`src/rtl/inst_enc_pkg.sv`:
```
// -----------------------------------------------------------------------------
// inst_enc_pkg
// Shared definitions for the MIPS-subset instruction encoder:
//   - op_e        : the 17 mnemonic ids driven on inst_encoder.in_op
//   - OPC_* / FN_*: 6-bit major opcodes and R-type function codes
//   - state_e     : encoder FSM states
//   - helpers     : legality test and R/I/J field packers
// -----------------------------------------------------------------------------
package inst_enc_pkg;

    typedef enum logic [4:0] {
        OP_ADDU  = 5'd0,
        OP_SUBU  = 5'd1,
        OP_ADD   = 5'd2,
        OP_AND   = 5'd3,
        OP_OR    = 5'd4,
        OP_SLT   = 5'd5,
        OP_JR    = 5'd6,
        OP_ADDI  = 5'd7,
        OP_ADDIU = 5'd8,
        OP_ANDI  = 5'd9,
        OP_ORI   = 5'd10,
        OP_LUI   = 5'd11,
        OP_SW    = 5'd12,
        OP_LW    = 5'd13,
        OP_BEQ   = 5'd14,
        OP_J     = 5'd15,
        OP_JAL   = 5'd16
    } op_e;

    // Major opcodes
    localparam logic [5:0] OPC_RTYPE = 6'b000000;
    localparam logic [5:0] OPC_ADDI  = 6'b001000;
    localparam logic [5:0] OPC_ADDIU = 6'b001001;
    localparam logic [5:0] OPC_ANDI  = 6'b001100;
    localparam logic [5:0] OPC_ORI   = 6'b001101;
    localparam logic [5:0] OPC_LUI   = 6'b001111;
    localparam logic [5:0] OPC_SW    = 6'b101011;
    localparam logic [5:0] OPC_LW    = 6'b100011;
    localparam logic [5:0] OPC_BEQ   = 6'b000100;
    localparam logic [5:0] OPC_J     = 6'b000010;
    localparam logic [5:0] OPC_JAL   = 6'b000011;

    // R-type function codes
    localparam logic [5:0] FN_ADDU = 6'b100001;
    localparam logic [5:0] FN_SUBU = 6'b100011;
    localparam logic [5:0] FN_ADD  = 6'b100000;
    localparam logic [5:0] FN_AND  = 6'b100100;
    localparam logic [5:0] FN_OR   = 6'b100101;
    localparam logic [5:0] FN_SLT  = 6'b101010;
    localparam logic [5:0] FN_JR   = 6'b001000;

    typedef enum logic [1:0] {
        ST_IDLE  = 2'd0,
        ST_WRITE = 2'd1,
        ST_DONE  = 2'd2,
        ST_ERR   = 2'd3
    } state_e;

    // Ids above OP_JAL are not mnemonics.
    function automatic logic is_legal_op(input logic [4:0] op);
        return (op <= OP_JAL);
    endfunction

    function automatic logic [31:0] r_word(input logic [4:0] rs, input logic [4:0] rt,
                                           input logic [4:0] rd, input logic [5:0] fn);
        return {OPC_RTYPE, rs, rt, rd, 5'd0, fn};
    endfunction

    function automatic logic [31:0] i_word(input logic [5:0] opc, input logic [4:0] rs,
                                           input logic [4:0] rt, input logic [15:0] imm);
        return {opc, rs, rt, imm};
    endfunction

    function automatic logic [31:0] j_word(input logic [5:0] opc, input logic [25:0] target);
        return {opc, target};
    endfunction

endpackage

```
`src/rtl/inst_pack.sv`:
```
// -----------------------------------------------------------------------------
// inst_pack
// Purely combinational field packer: turns a mnemonic id plus operand fields
// into a 32-bit instruction word. Unknown ids produce 0x00000000 (NOP).
// Ports:
//   op     in  5   mnemonic id (inst_enc_pkg::op_e)
//   rs/rt/rd in 5  register fields
//   imm    in  16  immediate / branch offset
//   target in  26  jump target
//   word   out 32  encoded instruction
// -----------------------------------------------------------------------------
module inst_pack
    import inst_enc_pkg::*;
(
    input  logic [4:0]  op,
    input  logic [4:0]  rs,
    input  logic [4:0]  rt,
    input  logic [4:0]  rd,
    input  logic [15:0] imm,
    input  logic [25:0] target,
    output logic [31:0] word
);

    always_comb begin
        word = 32'h0000_0000;
        case (op)
            OP_ADDU:  word = r_word(rs, rt, rd, FN_ADDU);
            OP_SUBU:  word = r_word(rs, rt, rd, FN_SUBU);
            OP_ADD:   word = r_word(rs, rt, rd, FN_ADD);
            OP_AND:   word = r_word(rs, rt, rd, FN_AND);
            OP_OR:    word = r_word(rs, rt, rd, FN_OR);
            OP_SLT:   word = r_word(rs, rt, rd, FN_SLT);
            // JR only reads rs; rt and rd must encode as zero.
            OP_JR:    word = r_word(rs, 5'd0, 5'd0, FN_JR);
            OP_ADDI:  word = i_word(OPC_ADDI, rs, rt, imm);
            OP_ADDIU: word = i_word(OPC_ADDIU, rs, rt, imm);
            OP_ANDI:  word = i_word(OPC_ANDI, rs, rt, imm);
            OP_ORI:   word = i_word(OPC_ORI, rs, rt, imm);
            // LUI has no source register; rs is forced to zero.
            OP_LUI:   word = i_word(OPC_LUI, 5'd0, rt, imm);
            OP_SW:    word = i_word(OPC_SW, rs, rt, imm);
            OP_LW:    word = i_word(OPC_LW, rs, rt, imm);
            OP_BEQ:   word = i_word(OPC_BEQ, rs, rt, imm);
            OP_J:     word = j_word(OPC_J, target);
            OP_JAL:   word = j_word(OPC_JAL, target);
            default:  word = 32'h0000_0000;
        endcase
    end

endmodule

```
`src/rtl/inst_encoder.sv`:
```
// -----------------------------------------------------------------------------
// inst_encoder
// Accepts one instruction request at a time, encodes it through inst_pack and
// writes it to instruction memory with a one-cycle strobe at consecutive word
// addresses starting at BASE_ADDR. Ends in DONE after in_last, or in ERR when
// memory would overflow; start re-arms from either.
// Optional build macro: INST_ENC_ILLEGAL_CHECK_EN -- when defined, an unknown
// in_op is consumed without a write and sends the FSM to ERR; otherwise it is
// written as a NOP (0x00000000).
// Ports:
//   clk, reset (sync, active-low), start
//   in_valid/in_ready handshake, in_op, in_rs, in_rt, in_rd, in_imm,
//   in_target, in_last
//   imem_we, imem_addr[IMEM_AW], imem_wdata[32]
//   count[IMEM_AW+1], done, err
// -----------------------------------------------------------------------------
module inst_encoder
    import inst_enc_pkg::*;
#(
    parameter int IMEM_AW   = 10,
    parameter int BASE_ADDR = 0
) (
    input  logic               clk,
    input  logic               reset,
    input  logic               start,
    input  logic               in_valid,
    output logic               in_ready,
    input  logic [4:0]         in_op,
    input  logic [4:0]         in_rs,
    input  logic [4:0]         in_rt,
    input  logic [4:0]         in_rd,
    input  logic [15:0]        in_imm,
    input  logic [25:0]        in_target,
    input  logic               in_last,
    output logic               imem_we,
    output logic [IMEM_AW-1:0] imem_addr,
    output logic [31:0]        imem_wdata,
    output logic [IMEM_AW:0]   count,
    output logic               done,
    output logic               err
);

    localparam logic [IMEM_AW-1:0] BASE      = IMEM_AW'(BASE_ADDR);
    localparam logic [IMEM_AW-1:0] LAST_ADDR = '1;
    localparam logic [IMEM_AW-1:0] ADDR_ONE  = 1;
    localparam logic [IMEM_AW:0]   CNT_ONE   = 1;

    state_e      state_reg;
    logic        last_reg;
    logic [31:0] pack_word;
    logic        take;

    inst_pack u_pack (
        .op     (in_op),
        .rs     (in_rs),
        .rt     (in_rt),
        .rd     (in_rd),
        .imm    (in_imm),
        .target (in_target),
        .word   (pack_word)
    );

    // in_ready is a pure decode of the state register.
    assign in_ready = (state_reg == ST_IDLE);
    assign take     = in_valid && in_ready;

    always_ff @(posedge clk) begin
        if (!reset) begin
            state_reg  <= ST_IDLE;
            last_reg   <= 1'b0;
            imem_we    <= 1'b0;
            imem_addr  <= BASE;
            imem_wdata <= 32'h0000_0000;
            count      <= '0;
            done       <= 1'b0;
            err        <= 1'b0;
        end else begin
            imem_we <= 1'b0;
            case (state_reg)
                ST_IDLE: begin
                    if (take) begin
`ifdef INST_ENC_ILLEGAL_CHECK_EN
                        if (!is_legal_op(in_op)) begin
                            state_reg <= ST_ERR;
                            err       <= 1'b1;
                        end else begin
                            imem_wdata <= pack_word;
                            imem_we    <= 1'b1;
                            last_reg   <= in_last;
                            state_reg  <= ST_WRITE;
                        end
`else
                        imem_wdata <= pack_word;
                        imem_we    <= 1'b1;
                        last_reg   <= in_last;
                        state_reg  <= ST_WRITE;
`endif
                    end
                end
                ST_WRITE: begin
                    imem_addr <= imem_addr + ADDR_ONE;
                    count     <= count + CNT_ONE;
                    if (last_reg) begin
                        state_reg <= ST_DONE;
                        done      <= 1'b1;
                    end else if (imem_addr == LAST_ADDR) begin
                        // Memory is full and the program is not finished:
                        // refuse to wrap over address 0.
                        state_reg <= ST_ERR;
                        err       <= 1'b1;
                    end else begin
                        state_reg <= ST_IDLE;
                    end
                end
                ST_DONE, ST_ERR: begin
                    if (start) begin
                        state_reg <= ST_IDLE;
                        done      <= 1'b0;
                        err       <= 1'b0;
                        count     <= '0;
                        imem_addr <= BASE;
                    end
                end
                default: state_reg <= ST_IDLE;
            endcase
        end
    end

endmodule

```
`config.mk`:
```
export PLATFORM = ihp-sg13g2
export DESIGN_NAME = inst_encoder
export DESIGN_NICKNAME = d
export VERILOG_FILES = /design/src/rtl/inst_enc_pkg.sv /design/src/rtl/inst_pack.sv /design/src/rtl/inst_encoder.sv
export SDC_FILE = /design/constraint.sdc
export NUM_CORES = 1
export LEC_CHECK = 0
export ABC_CLOCK_PERIOD_IN_PS = 950
export BUFFER_PORTS_ARGS = -buffer_cell sg13g2_buf_4
export CORE_ASPECT_RATIO = 0.8
export CORE_MARGIN = 20
export CORE_UTILIZATION = 48
export CTS_BUF_LIST = sg13g2_buf_2
export DETAILED_ROUTE_END_ITERATION = 8
export HOLD_SLACK_MARGIN = 0.15
export PLACE_DENSITY = 0.79
export SLEW_MARGIN = 20
export SYNTH_ARGS = -nofsm -noshare
export SYNTH_HDL_FRONTEND = slang
export SYNTH_SLANG_ARGS = --single-unit
```
`constraint.sdc`:
```
create_clock -name clk -period 0.95 [get_ports clk]
set_input_delay 0.095 -clock clk [delete_from_list [all_inputs] [get_ports clk]]
set_output_delay 0.095 -clock clk [all_outputs]
set_load 0.05 [all_outputs]
```
==> summary.txt, run 1 <==
CTS
  • Clock transition at path regs: 0.08 ns
  • Clock tree buffer depth: 2
  • CTS root buf: buf_2
  • CTS Buf Count: 17
  • Skew-Pair Late Insertion Delay: between 0.3 and 0.4 ns
  • CTS tree: done
  • Clock sink total: 58
  • H-tree depth: 4

STA
  • Setup Viol. Count Final: 44
  • Clk_skew: just over 0.02 ns
  • RSZ-0062 raised after global routing: yes
  • Final Hold Fails: 0
  • Max-fanout violation count: 1
  • Fin crit share: 109.7%
  • F_max: 959.3 MHz
  • Fin Hold WS: 0.1928 ns
  • Fin crit period: 1.042 ns
  • Pins Over Slew Limit: 0
  • Total Neg Setup Slack: -1.795 ns
  • Final WS setup: -0.09242 ns
  • Slew margin rel.: 87.11%
  • Worst Tran Pin Value: between 0.3 and 0.4 ns

Floorplan
  • Site Rows: 26
  • Initial core utilization: roughly half
  • Die Height: 141.1 um
  • CORE AREA: 12410 sq um
  • Die width: 166.4 um
  • # Taps: 0
  • Top-Level Pins: 124
  • Die area: 23490 sq um

Worst setup path
  • CP Max Fanout: 4
  • Crit path cell chain: and3_2, buf_2, nand4_1, xor2_1, nor2_1
  • R2r setup slk: -0.09 ns
  • CP required: 1.14 ns
  • Reg2reg end: imem_addr[8]
  • Critical R2R Launch: imem_addr[3]
  • CP peak stage delay: 0.21 ns
  • R2R cell count: 5
  • Setup CP Type: flip-flop to flip-flop
  • WP data arrival: about 1.2 ns
  • CP endpoint kind: flip-flop
  • CP Launch Type: flip-flop
  • Slowest library cell on the worst path: dfrbpq_2

Finish
  • Number of flip-flops under the largest register name: 31
  • P&R area growth vs syn: 71.23%
  • Most frequent cells in the layout: buf_4 (123), dlygate4sd3_1 (66), tiehi (58), buf_1 (54), buf_2 (41)
  • Most flop-heavy register: imem_wdata
  • Share of layout cells above drive strength 1: 33.52%
  • Fin util: 84.69%
  • Layout Nets: 767
  • Antenna diodes: 0
  • Biggest regs: imem_wdata x31, count x11, imem_addr x10
  • Non-Filler Instances: 713
  • Commonest non-fill, non-tap cell in the layout: buf_4

Global routing
  • First-pass GRT wire length: 29.37 mm
  • Largest net degree at the start of global routing: 17
  • Vias in the first global route: 4083
  • GRT Overall Usage: 11.15%
  • Initial antenna violation count: 0
  • Grt total ovfl: 0

Hold path
  • Hold path start: in_op[4]
  • HP Class: primary input to flip-flop
  • Hold path depth: 5
  • Worst Hold Path EP: imem_wdata[26]

Yosys
  • Avg Inst Size Synth: 16.36 sq um
  • Synth warn: 1
  • Mapped Cells: about 380
  • Mapped Area: 6136 sq um
  • Register area share after synthesis: 46.30%
  • Library cells used by synthesis: 41
  • Dominant synthesized flop cell: dfrbpq_1
  • Seq cells post-synth: 58

Drt
  • Final antenna-violating net count: 0
  • Initial DRT Pass Iterations: 4
  • Total number of vias: approximately 4200
  • Per-cell routed wire length: 29.29 um
  • Drt total wl: 20.88 mm
  • Via density: ~6
  • Iter 0 DRT Violations: just over 400
  • Post-route DRC violation count: 0

Status
  • Status: finished with violations
  • Failing checks: max-fanout violations, negative setup slack

Place
  • Port Buffer Count: about 120
  • Pre-CTS setup slack: -0.07153 ns
  • GP Congestion: 0.6084
  • HPWL Detailed: 13.10 mm
  • Cells after DPL: 601

Pwr
  • Worst vdd ir: 7285 uV
  • Pwr/cell area: 565.9 nW/um^2
  • Leakage: 0.2387 uW

Flow run
  • Max-cap violations: 0
cell type report:
class,instances,area (sq um)
Timing Repair Buffer,278,3928
Multi-Input combinational cell,276,2954
Sequential cell,58,2874
Fill cell,390,1900
Tie cell,59,428.2
Clock buffer,26,235.9
Inverter,10,54.43
Clock inverter,6,32.66
worst max-delay path, delay by kind of cell (launching register included):
kind,cells,cell delay (ns)
flops,1,0.21
simple gates,3,0.44
xor+xnor,1,0.17
buf+inv,1,0.10
power by group:
part	total (uW)	internal, uW	switching (uW)
logic	1260	640	623
registers	3470	3420	49.3
clock network	1220	545	673
cell families after synthesis:
kind of cell / synth area share (%)
DFF: 46.30
buffers and inverters: 6.387
and+or+nand+nor: 22.06
muxes: 1.212
AOI/OAI and AO/OA: 19.54
other: 0.2366
xor gates and xnor gates: 4.258
per-stage QoR:
stage	cell area (sq um)	power, uW
2_1_floorplan	6615	4021
3_3_place_gp	8664	4408
3_5_place_dp	8664	4426
4_1_cts	10140	5776
5_1_grt	10510	6117
6_report	10510	5946
Yosys cell counts (2+ instances only):
| library cell | number | share of area [%] |
|---|---|---|
| nand2b_1 | 17 | 2.5 |
| mux2_1 | 3 | 0.89 |
| nand2_1 | 16 | 1.9 |
| inv_1 | 10 | 0.89 |
| buf_8 | 4 | 1.5 |
| a21oi_2 | 10 | 2.4 |
| buf_1 | 14 | 1.7 |
| and3_1 | 6 | 1.2 |
| nor4_1 | 8 | 1.4 |
| nor2_1 | 19 | 2.2 |
| and3_2 | 3 | 0.62 |
| nand3b_1 | 2 | 0.41 |
| a22oi_1 | 3 | 0.53 |
| and4_1 | 3 | 0.71 |
| or3_1 | 4 | 0.83 |
| or2_1 | 2 | 0.30 |
| a21o_1 | 3 | 0.62 |
| dfrbpq_1 | 58 | 46 |
| nor3_1 | 2 | 0.30 |
| a221oi_1 | 14 | 3.3 |
| nor2b_1 | 4 | 0.59 |
| nand4_1 | 11 | 2.0 |
| and2_1 | 14 | 2.1 |
| nand2b_2 | 5 | 1.2 |
| xor2_1 | 17 | 4.0 |
| buf_2 | 9 | 1.3 |
| o21ai_1 | 39 | 5.8 |
| a21oi_1 | 47 | 6.9 |
| nand3_1 | 16 | 2.4 |
what timing repair did:
| item | CTS | global route |
|---|---|---|
| hold buffers | 66 | 0 |
| pin swaps | 7 | 26 |
| setup buffers | 5 | 12 |
| gates resized for setup | 14 | 42 |
| endpoints found under the setup margin | 22 | 52 |
| endpoints found under the hold margin | 38 | 0 |
| cloned | 0 | 0 |
routing by layer:
metal | routed length (um) | track usage, % | share of wire, %
Metal2 | 10890 | 29.63 | 52
Metal4 | 1569 | 0.4747 | 7.5
Metal5 | 17 | 0 | 0.081
Metal3 | 8406 | 16.33 | 40
how the worst max path moves through the flow:
stage / startpoint / end / slack (ns)
2_1_floorplan: state_reg[0] / imem_wdata[28] / -0.16
3_3_place_gp: in_op[1] / imem_wdata[6] / -0.02
3_5_place_dp: in_op[1] / imem_wdata[15] / -0.07
4_1_cts: state_reg[1] / imem_addr[5] / -0.03
5_1_grt: imem_addr[6] / imem_addr[8] / -0.16
6_report: imem_addr[3] / imem_addr[8] / -0.09
Power figures use the tool's default switching activity.
==> inputs of run 2 (changes only) <==
--- a/config.mk
+++ b/config.mk
@@ -14,6 +14,7 @@
 export DETAILED_ROUTE_END_ITERATION = 8
 export HOLD_SLACK_MARGIN = 0.15
 export PLACE_DENSITY = 0.79
+export SETUP_SLACK_MARGIN = 0.02
 export SLEW_MARGIN = 20
 export SYNTH_ARGS = -nofsm -noshare
 export SYNTH_HDL_FRONTEND = slang
==> run 2 against run 1 <==
Effect of this change:
- the run still ends with max-fanout violations, negative setup slack unresolved
- combinational power barely moved
- critical path depth rose by 2
- non-clock buffer count rose by 2
- sequential power barely moved
- utilization rose by 0.94 points
- worst hold slack got worse by 0.014 ns
- critical endpoint is now imem_wdata[7]
- clock-buffer cell count did not move
- clock power barely moved
- global-route usage rose by 0.52 points
- sequential share of layout area fell by 0.28 points
- cell area rose by 1.1%
==> summary.txt, run 2 (synthesis gave the netlist of run 1 again) <==
STA
  • Setup Viol. Count Final: 22
  • F_max: 945.2 MHz
  • Fin crit share: 111.4%
  • Total Neg Setup Slack: -0.4532 ns
  • Slew margin rel.: 90.17%
  • Worst Tran Pin Value: between 0.2 and 0.25 ns
  • Final WS setup: -0.1080 ns
  • Fin crit period: 1.058 ns
  • RSZ-0062 raised after global routing: yes
  • Final Hold Fails: 0
  • Pins Over Slew Limit: 0
  • Max-fanout violation count: 1
  • Clk_skew: 0.01527 ns

CTS
  • Clock tree buffer depth: 2
  • H-tree depth: 4
  • Clock transition at path regs: 0.06 ns
  • CTS Buf Count: 17
  • Skew-Pair Late Insertion Delay: 0.33 ns
  • CTS root buf: buf_2
  • CTS tree: done
  • Clock sink total: a little under 60

Drt
  • Initial DRT Pass Iterations: 5
  • Final antenna-violating net count: 0
  • Drt total wl: 20.88 mm
  • Via density: 6.020
  • Per-cell routed wire length: 29.21 um
  • Iter 0 DRT Violations: 421
  • Post-route DRC violation count: 0
  • Total number of vias: 4304

Place
  • Pre-CTS setup slack: -0.07036 ns
  • GP Congestion: 0.5992
  • Port Buffer Count: 122
  • Placed Area: about 8700 sq um
  • HPWL Detailed: 13.08 mm

Floorplan
  • Site Rows: 26
  • Die width: roughly 170 um
  • # Taps: 0
  • Top-Level Pins: 124
  • Die area: 23490 sq um
  • Die Height: 141.1 um
  • Initial core utilization: between 40% and 50%
  • CORE AREA: 12410 sq um

Global routing
  • Initial antenna violation count: 0
  • First-pass GRT wire length: 30.19 mm
  • Vias in the first global route: around 4100
  • Largest net degree at the start of global routing: 17
  • Grt total ovfl: 0
  • GRT Overall Usage: 11.67%

Flow run
  • Max-cap violations: 0

Worst setup path
  • CP required: 1.15 ns
  • CP Launch Type: primary input
  • Setup CP Type: primary input to flip-flop
  • WP data arrival: 1.26 ns
  • CP endpoint kind: flip-flop
  • CP Max Fanout: 6

Hold path
  • HP Class: primary input to flip-flop

Status
  • Failing checks: max-fanout violations, negative setup slack
  • Status: finished with violations

Finish
  • Most flop-heavy register: imem_wdata
  • Most frequent cells in the layout: buf_4 (116), dlygate4sd3_1 (66), tiehi (58), buf_1 (49), buf_2 (47)
  • Share of layout cells above drive strength 1: approximately a third
  • Number of fillers in the final layout: 389
  • FF+latch area: 2876 sq um
  • Design area: between 10000 and 15000 sq um
  • Commonest non-fill, non-tap cell in the layout: buf_4
  • Fin util: 85.62%
  • Antenna diodes: 0
  • P&R area growth vs syn: 73.12%
  • Number of flip-flops under the largest register name: 31
  • Multi-input logic area: 2972 sq um
  • Biggest regs: imem_wdata x31, count x11, imem_addr x10
  • Layout Nets: 769

Pwr
  • Worst vdd ir: 10240 uV
  • Leakage: ~0.23 uW
  • Pwr/cell area: 559.5 nW/um^2
## run 2: worst paths after layout
path | cells past startpoint | startpoint | end | slack (ns)
worst min register to register | 2 | err | err | 0.31
worst max-delay path | 7 | in_op[0] | imem_wdata[7] | -0.11
worst max register to register | 6 | state_reg[1] | imem_wdata[19] | -0.04
worst min-delay path | 5 | in_op[2] | imem_wdata[28] | 0.18
## run 2: layout make-up
cell class,count,share of cell area [%]
clock buffer,26,2.220
timing repair buffer,280,37.88
tie,59,4.031
clock inverter,6,0.3074
inverter,10,0.5124
multi-input combinational,276,27.98
sequential,58,27.07
## run 2: per-stage QoR
stage	std cells	hold WS, ns	total power (uW)
6_report	715	0.1793	5943
5_1_grt	715	0.1573	6123
4_1_cts	700	0.1575	5827
3_5_place_dp	595	0.2613	4445
3_3_place_gp	595	0.2583	4426
2_1_floorplan	432	0.1901	4021
## run 2: where the power goes
part	internal (uW)	switching, uW
clock network	545	670
logic	638	621
registers	3420	52.3
total	4600	1340
## run 2: critical path, cell delays in order
cell and delay (ns):
buf_4 0.07, dlygate4sd3_1 0.39, or2_1 0.14, buf_1 0.17
nor4_1 0.17, a221oi_1 0.10, a21oi_1 0.12
## run 2: what timing repair did
action,in CTS,in global routing
setup buffers,6,17
resized for setup,19,43
setup endpoints to repair,33,59
hold endpoints to repair,51,0
pin swaps,10,26
hold buffers,67,0
## run 2: per-layer routing
metal / routed length, um / up-vias / part of all wire, % / track usage [%]
Metal1: - / 1991 / - / -
Metal2: 10890 / 2015 / 52 / 31.43
Metal3: 8074 / 291 / 39 / 16.24
Metal4: 1901 / 7 / 9.1 / 1.226
Metal5: 15 / - / 0.072 / 0
==> inputs of run 3 (changes only) <==
--- a/config.mk
+++ b/config.mk
@@ -13,6 +13,7 @@
 export CTS_BUF_LIST = sg13g2_buf_2
 export DETAILED_ROUTE_END_ITERATION = 8
 export HOLD_SLACK_MARGIN = 0.15
+export MAX_ROUTING_LAYER = Metal4
 export PLACE_DENSITY = 0.79
 export SETUP_SLACK_MARGIN = 0.02
 export SLEW_MARGIN = 20
==> run 3 against run 2 <==
Effect of this change:
- the run still ends with max-fanout violations, negative setup slack unresolved
- fmax increased by 2.8%
- clock skew decreased by 0.0016 ns
- clock power about the same
- cell area increased by 0.39%
- register-to-register slack got worse by 0.02 ns
- utilization increased by 0.34 points
- die area unchanged
- largest cell class unchanged
==> summary.txt, run 3 (synthesis gave the netlist of run 1 again) <==
Drt
  • Drt total wl: 21.25 mm
  • Total number of vias: 4300
  • Via density: 5.972
  • Iter 0 DRT Violations: 401
  • Final antenna-violating net count: 0
  • Post-route DRC violation count: 0
  • Per-cell routed wire length: 29.52 um
  • Initial DRT Pass Iterations: 5

Place
  • HPWL Detailed: 13.08 mm
  • Placed Area: 8698 sq um
  • Port Buffer Count: 122
  • GP Congestion: 0.7514

Worst setup path
  • Critical R2R Launch: state_reg[0]
  • CP endpoint kind: flip-flop
  • Setup CP Type: primary input to flip-flop
  • R2R cell count: 7
  • CP Max Fanout: 6
  • WP data arrival: about 1.2 ns
  • Reg2reg end: imem_wdata[14]
  • Critical path origin: in_op[0]
  • R2r setup slk: -0.06 ns
  • CP Launch Type: primary input
  • CP required: between 1 and 1.5 ns
  • Critical Path End: imem_wdata[7]

Floorplan
  • CORE AREA: 12410 sq um
  • Site Rows: 26
  • Initial core utilization: 49.46%
  • Die Height: between 100 and 150 um
  • Die width: 166.4 um
  • Top-Level Pins: approximately 120
  • # Taps: 0
  • Die area: about 23000 sq um

Finish
  • P&R area growth vs syn: 73.80%
  • Commonest non-fill, non-tap cell in the layout: buf_4
  • Number of flip-flops under the largest register name: 31
  • Most flop-heavy register: imem_wdata
  • Biggest regs: imem_wdata x31, count x11, imem_addr x10
  • Most frequent cells in the layout: buf_4 (121), dlygate4sd3_1 (66), tiehi (58), buf_1 (51), buf_2 (48)
  • Fin util: between 80% and 90%
  • Antenna diodes: 0
  • Layout Nets: 774
  • Share of layout cells above drive strength 1: 35.00%
  • Design area: 10670 sq um

Global routing
  • Initial antenna violation count: 0
  • Grt total ovfl: 0
  • GRT Overall Usage: 16.29%
  • Metal3 Use GR: 16.14%
  • Largest net degree at the start of global routing: 17
  • Metal4 Use GR: 1.206%
  • Metal2 Usage GRT: 31.59%
  • Gr busiest metal: Metal2
  • Vias in the first global route: 4147
  • First-pass GRT wire length: between 30 and 40 mm

CTS
  • H-tree depth: 4
  • CTS root buf: buf_2
  • Clock tree buffer depth: 2
  • Clock sink total: 58
  • Clock transition at path regs: approximately 0.070 ns
  • Skew-Pair Late Insertion Delay: around 0.33 ns
  • CTS tree: done
  • CTS Buf Count: 17

Hold path
  • HP Class: primary input to flip-flop

STA
  • RSZ-0062 raised after global routing: yes
  • Clk_skew: between 0.01 and 0.015 ns
  • Fin crit share: 108.3%
  • Worst Tran Pin Value: around 0.3 ns
  • Setup Viol. Count Final: 20
  • F_max: 971.6 MHz
  • Pins Over Slew Limit: 0
  • Slew margin rel.: 88.27%
  • Fin crit period: 1.029 ns
  • Max-fanout violation count: 1
  • Final WS setup: -0.07923 ns
  • Final Hold Fails: 0

Pwr
  • Pwr/cell area: about 560 nW/um^2
  • Worst vdd ir: approximately 8300 uV
  • Leakage: roughly 0.23 uW

Status
  • Failing checks: max-fanout violations, negative setup slack
  • Status: finished with violations

Flow run
  • Max-cap violations: 0
==> run 3: cell count changes in the layout (fill, tap and decap cells not counted) <==
cell     change
nor4_2       +1
buf_2        +1
a21oi_1      -1
buf_4        +5
a21oi_2      +1
buf_1        +2
buf_8        -3
nor4_1       -1
==> run 3: layer usage <==
metal	vias to the layer above	routed length (um)	share of wire, %
Metal1	2006	-	-
Metal5	-	0	0
Metal2	2019	11140	52
Metal3	275	8219	39
Metal4	0	1895	8.9
==> run 3: timing repair <==
item | in CTS | in global routing
hold endpoints to repair | 51 | 0
setup buffers | 6 | 21
gates resized for setup | 19 | 44
pin swaps | 10 | 26
setup endpoints to repair | 33 | 60
hold buffers | 67 | 0
==> run 3: worst max-delay path, cell delays in order <==
cell	delay, ns
buf_4	0.07
dlygate4sd3_1	0.39
or2_1	0.15
buf_2	0.14
nor4_1	0.16
a221oi_1	0.10
a21oi_1	0.12
==> run 3: how the worst min path moves through the flow <==
stage / slack, ns / cells past startpoint / startpoint / to
2_1_floorplan: 0.19 / 2 / in_target[11] / imem_wdata[11]
3_3_place_gp: 0.26 / 3 / in_target[15] / imem_wdata[15]
3_5_place_dp: 0.26 / 3 / in_target[11] / imem_wdata[11]
4_1_cts: 0.16 / 5 / in_op[2] / imem_wdata[28]
5_1_grt: 0.16 / 5 / in_op[1] / imem_wdata[31]
6_report: 0.18 / 5 / in_op[2] / imem_wdata[28]
==> run 3: final cells by class <==
class                   count  area, sq um
clock inverters             6        32.66
multi-input cells         276         2988
clock buffers              26        235.9
fillers                   370         1742
repair buffers            285         4050
tie cells                  59        428.2
inverters                  10        54.43
flip-flops and latches     58         2876
==> run 3: per-stage QoR <==
stage | hold slack, ns | setup slack, ns | total power, uW | setup TNS (ns) | std cells
after floorplan | 0.1901 | -0.1608 | 4021 | -3.942 | 432
after global placement | 0.2583 | -0.003538 | 4426 | -0.005591 | 595
after detailed placement | 0.2613 | -0.07036 | 4445 | -0.4592 | 595
after CTS | 0.1575 | -0.01260 | 5827 | -0.02836 | 700
after global routing | 0.1590 | -0.1203 | 6139 | -2.047 | 720
final | 0.1789 | -0.07923 | 5957 | -0.5132 | 720
==> run 3: power by group <==
| group | internal, uW | total, uW | switching, uW |
|---|---|---|---|
| combinational | 640 | 1270 | 627 |
| sequential | 3420 | 3470 | 53.0 |
| clock | 545 | 1220 | 676 |
